<file path="src/rtl/scan_sequencer.sv">
// Scan sequencer: steps a 2-to-4 decoder select through four slots, each slot an
// optional blanking interval followed by a drive interval with the enable high.
module scan_sequencer #(
    parameter int DWELL_W = 8,
    parameter int BLANK_W = 4
) (
    input  logic               clk,
    input  logic               rst,
    input  logic               start,
    input  logic               stop,
    input  logic               one_shot,
    input  logic [DWELL_W-1:0] dwell,
    input  logic [BLANK_W-1:0] blank,
    output logic               y0,
    output logic               y1,
    output logic               en,
    output logic               busy,
    output logic               frame_done
);

    localparam int CNT_W = (DWELL_W > BLANK_W) ? DWELL_W : BLANK_W;

    typedef enum logic [1:0] {
        IDLE,
        BLANK,
        DRIVE
    } state_t;

    state_t             state;
    logic [1:0]         idx;
    logic [CNT_W-1:0]   cnt;
    logic [DWELL_W-1:0] dwell_q;
    logic [BLANK_W-1:0] blank_q;

    // Counters hold "cycles remaining minus one"; a zero dwell still gives one cycle.
    logic [CNT_W-1:0] dwell_load_in;
    logic [CNT_W-1:0] blank_load_in;
    logic [CNT_W-1:0] dwell_load_q;
    logic [CNT_W-1:0] blank_load_q;
    state_t           slot_state;
    logic [CNT_W-1:0] slot_cnt;
    logic             slot_en;

    assign dwell_load_in = (dwell == '0)   ? '0 : CNT_W'(dwell - DWELL_W'(1));
    assign blank_load_in = (blank == '0)   ? '0 : CNT_W'(blank - BLANK_W'(1));
    assign dwell_load_q  = (dwell_q == '0) ? '0 : CNT_W'(dwell_q - DWELL_W'(1));
    assign blank_load_q  = (blank_q == '0) ? '0 : CNT_W'(blank_q - BLANK_W'(1));

    assign slot_state = (blank_q != '0) ? BLANK : DRIVE;
    assign slot_cnt   = (blank_q != '0) ? blank_load_q : dwell_load_q;
    assign slot_en    = (blank_q == '0);

    assign y0 = idx[1];
    assign y1 = idx[0];

    always_ff @(posedge clk) begin
        if (rst) begin
            state      <= IDLE;
            idx        <= 2'd0;
            cnt        <= '0;
            dwell_q    <= '0;
            blank_q    <= '0;
            en         <= 1'b0;
            busy       <= 1'b0;
            frame_done <= 1'b0;
        end else begin
            frame_done <= 1'b0;
            case (state)
                IDLE: begin
                    if (start && !stop) begin
                        dwell_q <= dwell;
                        blank_q <= blank;
                        idx     <= 2'd0;
                        busy    <= 1'b1;
                        if (blank != '0) begin
                            state <= BLANK;
                            cnt   <= blank_load_in;
                            en    <= 1'b0;
                        end else begin
                            state <= DRIVE;
                            cnt   <= dwell_load_in;
                            en    <= 1'b1;
                        end
                    end
                end
                BLANK: begin
                    if (stop) begin
                        state <= IDLE;
                        idx   <= 2'd0;
                        cnt   <= '0;
                        en    <= 1'b0;
                        busy  <= 1'b0;
                    end else if (cnt == '0) begin
                        state <= DRIVE;
                        cnt   <= dwell_load_q;
                        en    <= 1'b1;
                    end else begin
                        cnt <= cnt - CNT_W'(1);
                    end
                end
                DRIVE: begin
                    if (stop) begin
                        state <= IDLE;
                        idx   <= 2'd0;
                        cnt   <= '0;
                        en    <= 1'b0;
                        busy  <= 1'b0;
                    end else if (cnt != '0) begin
                        cnt <= cnt - CNT_W'(1);
                    end else begin
                        // Slot finished: advance the select, wrapping at the end of the frame.
                        if (idx == 2'd3) begin
                            frame_done <= 1'b1;
                            idx        <= 2'd0;
                        end else begin
                            idx <= idx + 2'd1;
                        end
                        if (idx == 2'd3 && one_shot) begin
                            state <= IDLE;
                            cnt   <= '0;
                            en    <= 1'b0;
                            busy  <= 1'b0;
                        end else begin
                            state <= slot_state;
                            cnt   <= slot_cnt;
                            en    <= slot_en;
                        end
                    end
                end
                default: begin
                    state <= IDLE;
                    en    <= 1'b0;
                    busy  <= 1'b0;
                end
            endcase
        end
    end

endmodule

</file>
<file path="config.mk">
export PLATFORM = asap7
export DESIGN_NAME = scan_sequencer
export DESIGN_NICKNAME = d
export VERILOG_FILES = /design/src/rtl/scan_sequencer.sv
export SDC_FILE = /design/constraint.sdc
export NUM_CORES = 1
export LEC_CHECK = 0
export ABC_AREA = 0
export BUFFER_PORTS_ARGS = -buffer_cell BUFx3_ASAP7_75t_R
export CAP_MARGIN = 10
export CORE_MARGIN = 1.5
export CORE_UTILIZATION = 50
export CORNER = BC
export DETAILED_ROUTE_END_ITERATION = 10
export PLACE_DENSITY = 0.79
export SLEW_MARGIN = 10
export SYNTH_ARGS = -nofsm -noshare
export SYNTH_HDL_FRONTEND = slang
export SYNTH_SLANG_ARGS = --single-unit
</file>
<file path="constraint.sdc">
# times in ps, capacitances in fF
create_clock -name clk -period 470 [get_ports clk]
set_input_delay 94 -clock clk [delete_from_list [all_inputs] [get_ports clk]]
set_output_delay 94 -clock clk [all_outputs]
set_load 2 [all_outputs]
</file>
==> metrics.txt, run 1 <==
total chip power 0.3073 mW; Lkg Pwr 19.99 nW; simple-gate share of the synthesized area 0.2672; wl on M2 226 um; hold endpoint frame_done$_SDFF_PP0_; post-CTS setup buffer count 0; first-pass GRT wire length 893 um; Yosys cell types 35; Cell Rows 28; #FFs+latches synth 26; outcome completed; Switch Pwr 0.1133 mW; R2R Path End cnt[7]$_SDFFE_PP0P_; routed via count 2249; NumNets Final 268; CTS tree built; Slew @ Worst Pin 184.2 ps; Final Worst Setup Slack 201.2 ps; Reg clk slew, reported paths 32 ps; dominant synthesized flop cell DFFHQNx1; M3 WL 265 um; worst-skew pair later-pin latency 37 ps; most frequent cells in the layout 26 x DFFHQNx1, 24 x NAND2x1, 21 x BUFx3, 20 x INVx1, 20 x OA211x2; 1st-pass router iterations 3; # resized after CTS 0; ys async rst share 0; Clock Path Buffers 2; post-route ant nets 0; DRC Markers 0; total CTS buffers 3; # port buffers 21; Net Sw Frac 0.3687; Total GRT Usage 0.05903; cells after synthesis 239; xor/xnor share of the synthesized area 0.08691; Ys Warns 1; commonest non-fill, non-tap cell in the layout DFFHQNx1; crit path cell chain NAND2x1, OR3x1, AO21x1, AO21x1, OA211x2; setup TNS 0 ps; Core Util, Final 0.5528; Logic pwr share 0.509; hold path cells 2; Max-cap violations 0; endpoints failing hold 0; clock network fraction of design power 0.110; RSZ-0062 raised after global routing false; dpl ws 184.1 ps; most used cell, CP AO21x1; synthesized area per cell 0.1235 um^2; HPWL Detailed 426.1 um; Routed WL per cell 1.833 um; post-route cell area 32.05 um^2; Slew headroom 0.4245; via/cell ratio 7.374; gpl congestion 0.5373; CP Class reg2reg; endpoints failing setup 0; diode count 0; reg-to-reg startpoint state[0]$_SDFFE_PP0P_; slowest cell delay on critical path 85 ps; Reg2Reg Setup Slack 201 ps; Iteration-0 DRC Markers 47; cells on worst reg2reg path 5; critical path's slowest cell OR3x1; Worst VDD drop 2037 uV; non-filler cells, final 305; IO Pins 22; post-synthesis compound-gate area fraction 0.3200; Hold WS 57.70 ps; FF+latch area 7.582 um^2; Die Span X 10.68 um; min-delay worst type reg2reg; largest net degree at the start of global routing 31; WP data required 507 ps; main combinational cell family by area after synthesis compound AO/OA/AOI/OAI gates; hold path startpoint idx[1]$_SDFFE_PP0P_; register area share after synthesis 0.2568; Sink Count 26; P per Cell Area 9590 nW/um^2; critical path arrival 306 ps; vias in the first global route 1951; Hold Buf Count CTS 0; gr ovfl total 0; Final Cycle Share 0.5720; Synthesized Nets 256; Die H 10.68 um; share of post-route cells with drive strength above 1 0.3815; Slew Viols, Final 0; fmax 3720 MHz; P_int 0.1940 mW; synthesized area 29.52 um^2; drt total wl 559 um; Reg power frac 0.380; area grow syn2layout 8.545%; CP Capture Type register; DP Area 31.83 um^2; die area 114.1 um^2; H-tree levels 1; root buffer cell BUFx2; M4 WL 52 um; Initial Utilization 0.5093; crit start category register; critical-path maximum fanout 30; CP top delay family simple AND/OR/NAND/NOR gates; Placeable Area 57.97 um^2; Adder-Cell Fraction of Synth Area 0; FILL cells 307; clk_skew 3.489 ps; Inst Count DP 302; minimum clock period 268.8 ps; crit path buf inv count 0; Multi-input gate area 19.90 um^2
## synth_stat cells, types with 2 or more instances
library cell | number | share of area
AND5x1 | 2 | 0.0079
BUFx3 | 2 | 0.0059
AOI21x1 | 8 | 0.032
XNOR2x2 | 12 | 0.065
OA211x2 | 20 | 0.079
AO211x2 | 2 | 0.016
AND3x1 | 14 | 0.041
OR2x2 | 3 | 0.0089
AO32x1 | 8 | 0.032
OA31x2 | 2 | 0.015
AO221x1 | 4 | 0.020
INVx1 | 20 | 0.030
XOR2x2 | 4 | 0.022
BUFx2 | 10 | 0.025
AND2x2 | 11 | 0.033
OAI21x1 | 5 | 0.020
OR4x2 | 2 | 0.0079
OR5x1 | 2 | 0.0079
DFFHQNx1 | 26 | 0.26
OA21x2 | 12 | 0.041
AO21x1 | 12 | 0.036
NOR2x1 | 6 | 0.018
AND4x1 | 10 | 0.035
OR3x1 | 8 | 0.024
NAND2x1 | 24 | 0.071
## power by group through the flow
stage	clock, mW	sequential, mW	combinational [mW]
after floorplan	0	0.114	0.145
after global placement	0	0.120	0.155
after detailed placement	0	0.120	0.156
after CTS	0.0341	0.117	0.156
after global routing	0.0360	0.118	0.162
final	0.0339	0.117	0.157
## state kept, by name, indices dropped and copies added (netlist names)
| register | count |
|---|---|
| idx | 2 |
| busy | 1 |
| state | 1 |
| frame_done | 1 |
| blank_q | 4 |
| cnt | 8 |
| dwell_q | 8 |
| en | 1 |
## layout make-up
class | instances | share of cell area
clock buffer | 3 | 0.006824
inverter | 20 | 0.02730
multi-input combinational | 179 | 0.6210
sequential | 26 | 0.2366
tap | 56 | 0.05096
timing repair buffer | 21 | 0.05732
## per-layer routing
layer / GRT usage / share of wire / vias up
M1: - / - / 897
M2: 0.1433 / 0.40 / 1218
M3: 0.1147 / 0.47 / 119
M4: 0.01220 / 0.093 / 15
M5: 0.01560 / 0.027 / 0
M6: 0 / 0 / 0
M7: 0 / 0 / -
## logic make-up after synthesis
logic type	after synthesis
buf+inv	34
xor+xnor	16
simple gates	85
flops	26
compound gates	78
## worst max path at each step
stage / from / cells past startpoint / end
after floorplan: dwell[0] / 6 / cnt[5]$_SDFFE_PP0P_
after global placement: start / 6 / cnt[7]$_SDFFE_PP0P_
after detailed placement: start / 6 / cnt[7]$_SDFFE_PP0P_
after CTS: state[0]$_SDFFE_PP0P_ / 5 / cnt[7]$_SDFFE_PP0P_
after global routing: state[0]$_SDFFE_PP0P_ / 5 / cnt[7]$_SDFFE_PP0P_
final: state[0]$_SDFFE_PP0P_ / 5 / cnt[7]$_SDFFE_PP0P_
## tightest hold or removal path, stage by stage, from the launching register on
cell and delay [ps]:
DFFHQNx1 49, OR5x1 18, INVx1 5
Note: power is estimated with default switching activity, not from simulation.
==> run 2: changes to the inputs <==
==> constraint.sdc (replaced) <==
# times in ps, capacitances in fF
create_clock -name clk -period 270 [get_ports clk]
set_input_delay 54 -clock clk [delete_from_list [all_inputs] [get_ports clk]]
set_output_delay 54 -clock clk [all_outputs]
set_load 2 [all_outputs]
==> run 2 against run 1 <==
  * Non-clock buffer count is 2 higher
  * Clock skew is 0.061 ps higher
  * Die area stayed put
  * Combinational power is 75% higher
  * Register-to-register slack worse by 160 ps
  * Hold slack worse by 35 ps
  * Sequential cell count stayed put
  * Count of clock-buffer cells in the layout stayed put
  * Critical path depth stayed put
  * First-iteration DRC count is 15% higher
==> metrics.txt, run 2 (synthesis results as in run 1) <==
post-route cell area 32.22 um^2; Slew @ Worst Pin 103.0 ps; Reg clk slew, reported paths 33 ps; routed via count 2305; Lkg Pwr 20.20 nW; die area 114.1 um^2; DRC Markers 0; Cell Rows 28; M4 WL 60 um; CP Capture Type register; total CTS buffers 3; outcome completed; clk_skew 3.550 ps; P per Cell Area 16700 nW/um^2; CTS tree built; vias in the first global route 2062; post-route ant nets 0; endpoints failing hold 0; Hold Buf Count CTS 0; # resized after CTS 0; post-CTS setup buffer count 0; WP data required 300 ps; Initial Utilization 0.5093; critical path arrival 255 ps; setup TNS 0 ps; via/cell ratio 7.508; M3 WL 268 um; fmax 4445 MHz; largest net degree at the start of global routing 24; area grow syn2layout 9.138%; Slew headroom 0.6781; Die Span X 10.68 um; worst-skew pair later-pin latency 38 ps; share of post-route cells with drive strength above 1 0.3865; Max-cap violations 0; CP Class reg2reg; NumNets Final 270; Placeable Area 57.97 um^2; FILL cells 301; gpl congestion 0.5304; Worst VDD drop 4084 uV; HPWL Detailed 437.9 um; Slew Viols, Final 0; min-delay worst type in2reg; Die H 10.68 um; DP Area 32.00 um^2; 1st-pass router iterations 4; Total GRT Usage 0.06161; critical-path maximum fanout 14; drt total wl 567 um; crit start category register; endpoints failing setup 0; top flop regs cnt: 8 flops, dwell_q: 8 flops, blank_q: 4 flops; first-pass GRT wire length 931 um; # port buffers 21; gr ovfl total 0; Final Cycle Share 0.8331; RSZ-0062 raised after global routing false; Iteration-0 DRC Markers 54; diode count 0; wl on M2 220 um; Clock Path Buffers 2; Routed WL per cell 1.847 um; Sink Count 26; most frequent cells in the layout 26 x DFFHQNx1, 24 x NAND2x1, 23 x BUFx3, 20 x INVx1, 20 x OA211x2; commonest non-fill, non-tap cell in the layout DFFHQNx1; IO Pins 22; minimum clock period 225.0 ps; H-tree levels 1; hold path cells 2; cells on worst reg2reg path 5; root buffer cell BUFx2
[run 2: cell count changes in the layout (fill, tap and decap cells not counted)]
cell / previous run / this run
BUFx3: 21 / 23
[run 2: area by class of cell]
type	instances	area (um^2)	area share
clock buffer	3	0.2187	0.006787
inverter	20	0.8748	0.02715
multi-input combinational	179	19.90	0.6176
sequential	26	7.582	0.2353
tap	56	1.633	0.05068
timing repair buffer	23	2.012	0.06244
[run 2: worst paths after layout]
check	startpoint	endpoint	slack [ps]
hold / removal	rst	idx[0]$_SDFFE_PP0P_	23
hold reg to reg	idx[1]$_SDFFE_PP0P_	frame_done$_SDFF_PP0_	57
setup / recovery	state[0]$_SDFFE_PP0P_	dwell_q[4]$_SDFFE_PP0P_	45
setup reg to reg	state[0]$_SDFFE_PP0P_	dwell_q[4]$_SDFFE_PP0P_	45
[run 2: per-stage QoR]
step           instances  setup WS [ps]  power, mW  hold WS [ps]    util
6_report             307          45.05     0.5380         23.07  0.5558
5_1_grt              307          39.05     0.5532         23.27  0.5558
4_1_cts              307          47.33     0.5364         23.40  0.5558
3_5_place_dp         304          46.14     0.4803         55.65  0.5521
3_3_place_gp         304          48.16     0.4801         55.60  0.5521
2_1_floorplan        239          60.51     0.4500         53.35       -
[run 2: layer usage]
layer	share of wire	GRT usage
M5	0.032	0.01894
M2	0.39	0.1458
M4	0.11	0.01112
M7	0	0
M6	0	0
M3	0.47	0.1221
[run 2: report_power, final]
group          internal (mW)  switching, mW
sequential             0.173         0.0303
clock                 0.0154         0.0446
combinational          0.149          0.126
total                  0.337          0.201
[run 2: worst max-delay path, stage by stage, from the launching register on]
cell and delay, ps:
DFFHQNx1 67, NAND2x1 27, OR3x1 55, BUFx3 34, NAND2x1 10, OA211x2 21
==> run 3: changes to the inputs <==
--- a/config.mk
+++ b/config.mk
@@ -12,7 +12,7 @@
 export CORE_UTILIZATION = 50
 export CORNER = BC
 export DETAILED_ROUTE_END_ITERATION = 10
-export PLACE_DENSITY = 0.79
+export PLACE_DENSITY = 0.82
 export SLEW_MARGIN = 10
 export SYNTH_ARGS = -nofsm -noshare
 export SYNTH_HDL_FRONTEND = slang
==> constraint.sdc (replaced) <==
# times in ps, capacitances in fF
create_clock -name clk -period 180 [get_ports clk]
set_input_delay 36 -clock clk [delete_from_list [all_inputs] [get_ports clk]]
set_output_delay 36 -clock clk [all_outputs]
set_load 2 [all_outputs]
==> run 3 against run 2 <==
  * Clock skew increased by 0.76 ps
  * Maximum frequency rose by 26%
  * Count of clock-buffer cells in the layout unchanged
  * Register-to-register slack worse by 44 ps
  * Die area is the same
  * Hold slack got worse by 17 ps
  * Combinational power grew 100%
  * First-iteration DRC count shrank 30%
  * Sequential cell count stayed put
  * Cell area grew 17%
  * Global-route usage up 0.48 points
  * Sequential power grew 38%
  * Largest cell class unchanged
==> metrics.txt, run 3 (synthesis results as in run 1) <==
die area 114.1 um^2; root buffer cell BUFx2; crit path cell chain BUFx6f, XNOR2x2, OA31x2, NAND2x1, OA211x2, OA31x2; total CTS buffers 3; Reg clk slew, reported paths 33 ps; Die Span X 10.68 um; critical path's slowest cell DFFHQNx1; H-tree levels 1; crit start category register; Slew headroom 0.7696; post-route ant nets 0; drt total wl 624 um; slowest cell delay on critical path 44 ps; gr ovfl total 0; FILL cells 297; most used cell, CP OA31x2; endpoints failing hold 0; diode count 0; Multi-input gate area 20.08 um^2; critical-path maximum fanout 9; Iteration-0 DRC Markers 38; Inst Count DP 357; hold path startpoint rst; Final Worst Setup Slack 0.8238 ps; Lkg Pwr 26.71 nW; Slew Viols, Final 0; minimum clock period 179.2 ps; Slew @ Worst Pin 73.74 ps; fmax 5581 MHz; clk_skew 4.308 ps; Initial Utilization 0.5093; Max-cap violations 0; IO Pins 22; WP data required 210 ps; first-pass GRT wire length 988 um; outcome completed; CP Capture Type register; GRT busiest layer M2; HPWL Detailed 507.9 um; Total GRT Usage 0.06644; GR Layer Usage M4 0.01184; non-filler cells, final 364; reg-to-reg startpoint state[0]$_SDFFE_PP0P_; crit path from state[0]$_SDFFE_PP0P_; M3 Track Usage GR 0.1364; Final Cycle Share 0.9954; Worst VDD drop 5881 uV; 1st-pass router iterations 4; largest net degree at the start of global routing 19; Placeable Area 57.97 um^2; FF+latch area 7.582 um^2; Clock Path Buffers 2; Cell Rows 28; Hold Buf Count CTS 0; DRC Markers 0; min-delay worst type in2reg; CP Class reg2reg; critical path arrival 209 ps; share of post-route cells with drive strength above 1 0.5195; RSZ-0062 raised after global routing true; via/cell ratio 6.940; M2 usage 0.1493; dpl ws -15.33 ps; area grow syn2layout 27.66%; top flop regs cnt: 8 flops, dwell_q: 8 flops, blank_q: 4 flops; Die H 10.68 um; routed via count 2526; endpoints failing setup 0; most frequent cells in the layout 75 x BUFx3, 26 x DFFHQNx1, 23 x NAND2x1, 20 x OA211x2, 19 x INVx1; NumNets Final 327; Sink Count 26; Routed WL per cell 1.714 um; vias in the first global route 2237; P per Cell Area 24400 nW/um^2; worst-skew pair later-pin latency 39 ps; CTS tree built; gpl congestion 0.5867; # port buffers 21; commonest non-fill, non-tap cell in the layout BUFx3
==> run 3: cell count changes in the layout (fill, tap and decap cells not counted), sizes merged <==
cell,delta
BUF,+57
==> run 3: critical path: cells and delay by family, from the launching register on <==
family	cells	cell delay, ps
buffers and inverters	1	17
and+or+nand+nor	1	10
AOI/OAI and AO/OA	3	68
xor gates and xnor gates	1	28
DFF	1	44
==> run 3: worst paths after layout <==
check                   endpoint  slack [ps]  cells past startpoint
max          cnt[2]$_SDFFE_PP0P_         0.8                      6
min          idx[0]$_SDFFE_PP0P_           6                      2
max reg2reg  cnt[2]$_SDFFE_PP0P_         0.8                      6
min reg2reg    busy$_SDFFE_PP0P_          59                      3
==> run 3: area by class of cell <==
cell class                      count  share of cell area
Sequential cell                    26              0.2012
Clock buffer                        3            0.005803
Inverter                           20             0.02360
Tap cell                           56             0.04333
Multi-Input combinational cell    179              0.5327
Timing Repair Buffer               80              0.1934
==> run 3: metrics by stage <==
step           hold WS, ps  power (mW)  cell area (um^2)    util  TNS (ps)
5_1_grt              4.843      0.9422             37.69  0.6502    -2.553
6_report             5.933      0.9195             37.69  0.6502         0
2_1_floorplan        47.08      0.6878             29.96       -    -54.56
4_1_cts              5.611      0.9067             37.30  0.6434         0
3_3_place_gp         49.64      0.8186             37.05  0.6391    -79.76
3_5_place_dp         49.48      0.8229             37.05  0.6391    -85.04
==> run 3: per-layer routing <==
metal / routed length, um / part of all wire
M2: 234 / 0.38
M6: 0 / 0
M4: 56 / 0.090
M5: 19 / 0.030
M3: 313 / 0.50
M7: 0 / 0
==> run 3: timing repair <==
| action | 4_1_cts | 5_1_grt |
|---|---|---|
| endpoints found under the setup margin | 4 | 12 |
| cloned | 0 | 0 |
| gates resized for setup | 1 | 3 |
| pin swaps | 0 | 2 |
| setup buffers | 0 | 4 |
==> run 3: report_power, final <==
part           leakage (nW)  internal (mW)  switching, mW
Sequential             4.23          0.259         0.0212
Clock                 0.130         0.0230         0.0668
Combinational          22.3          0.310          0.239
Total                  26.7          0.593          0.327
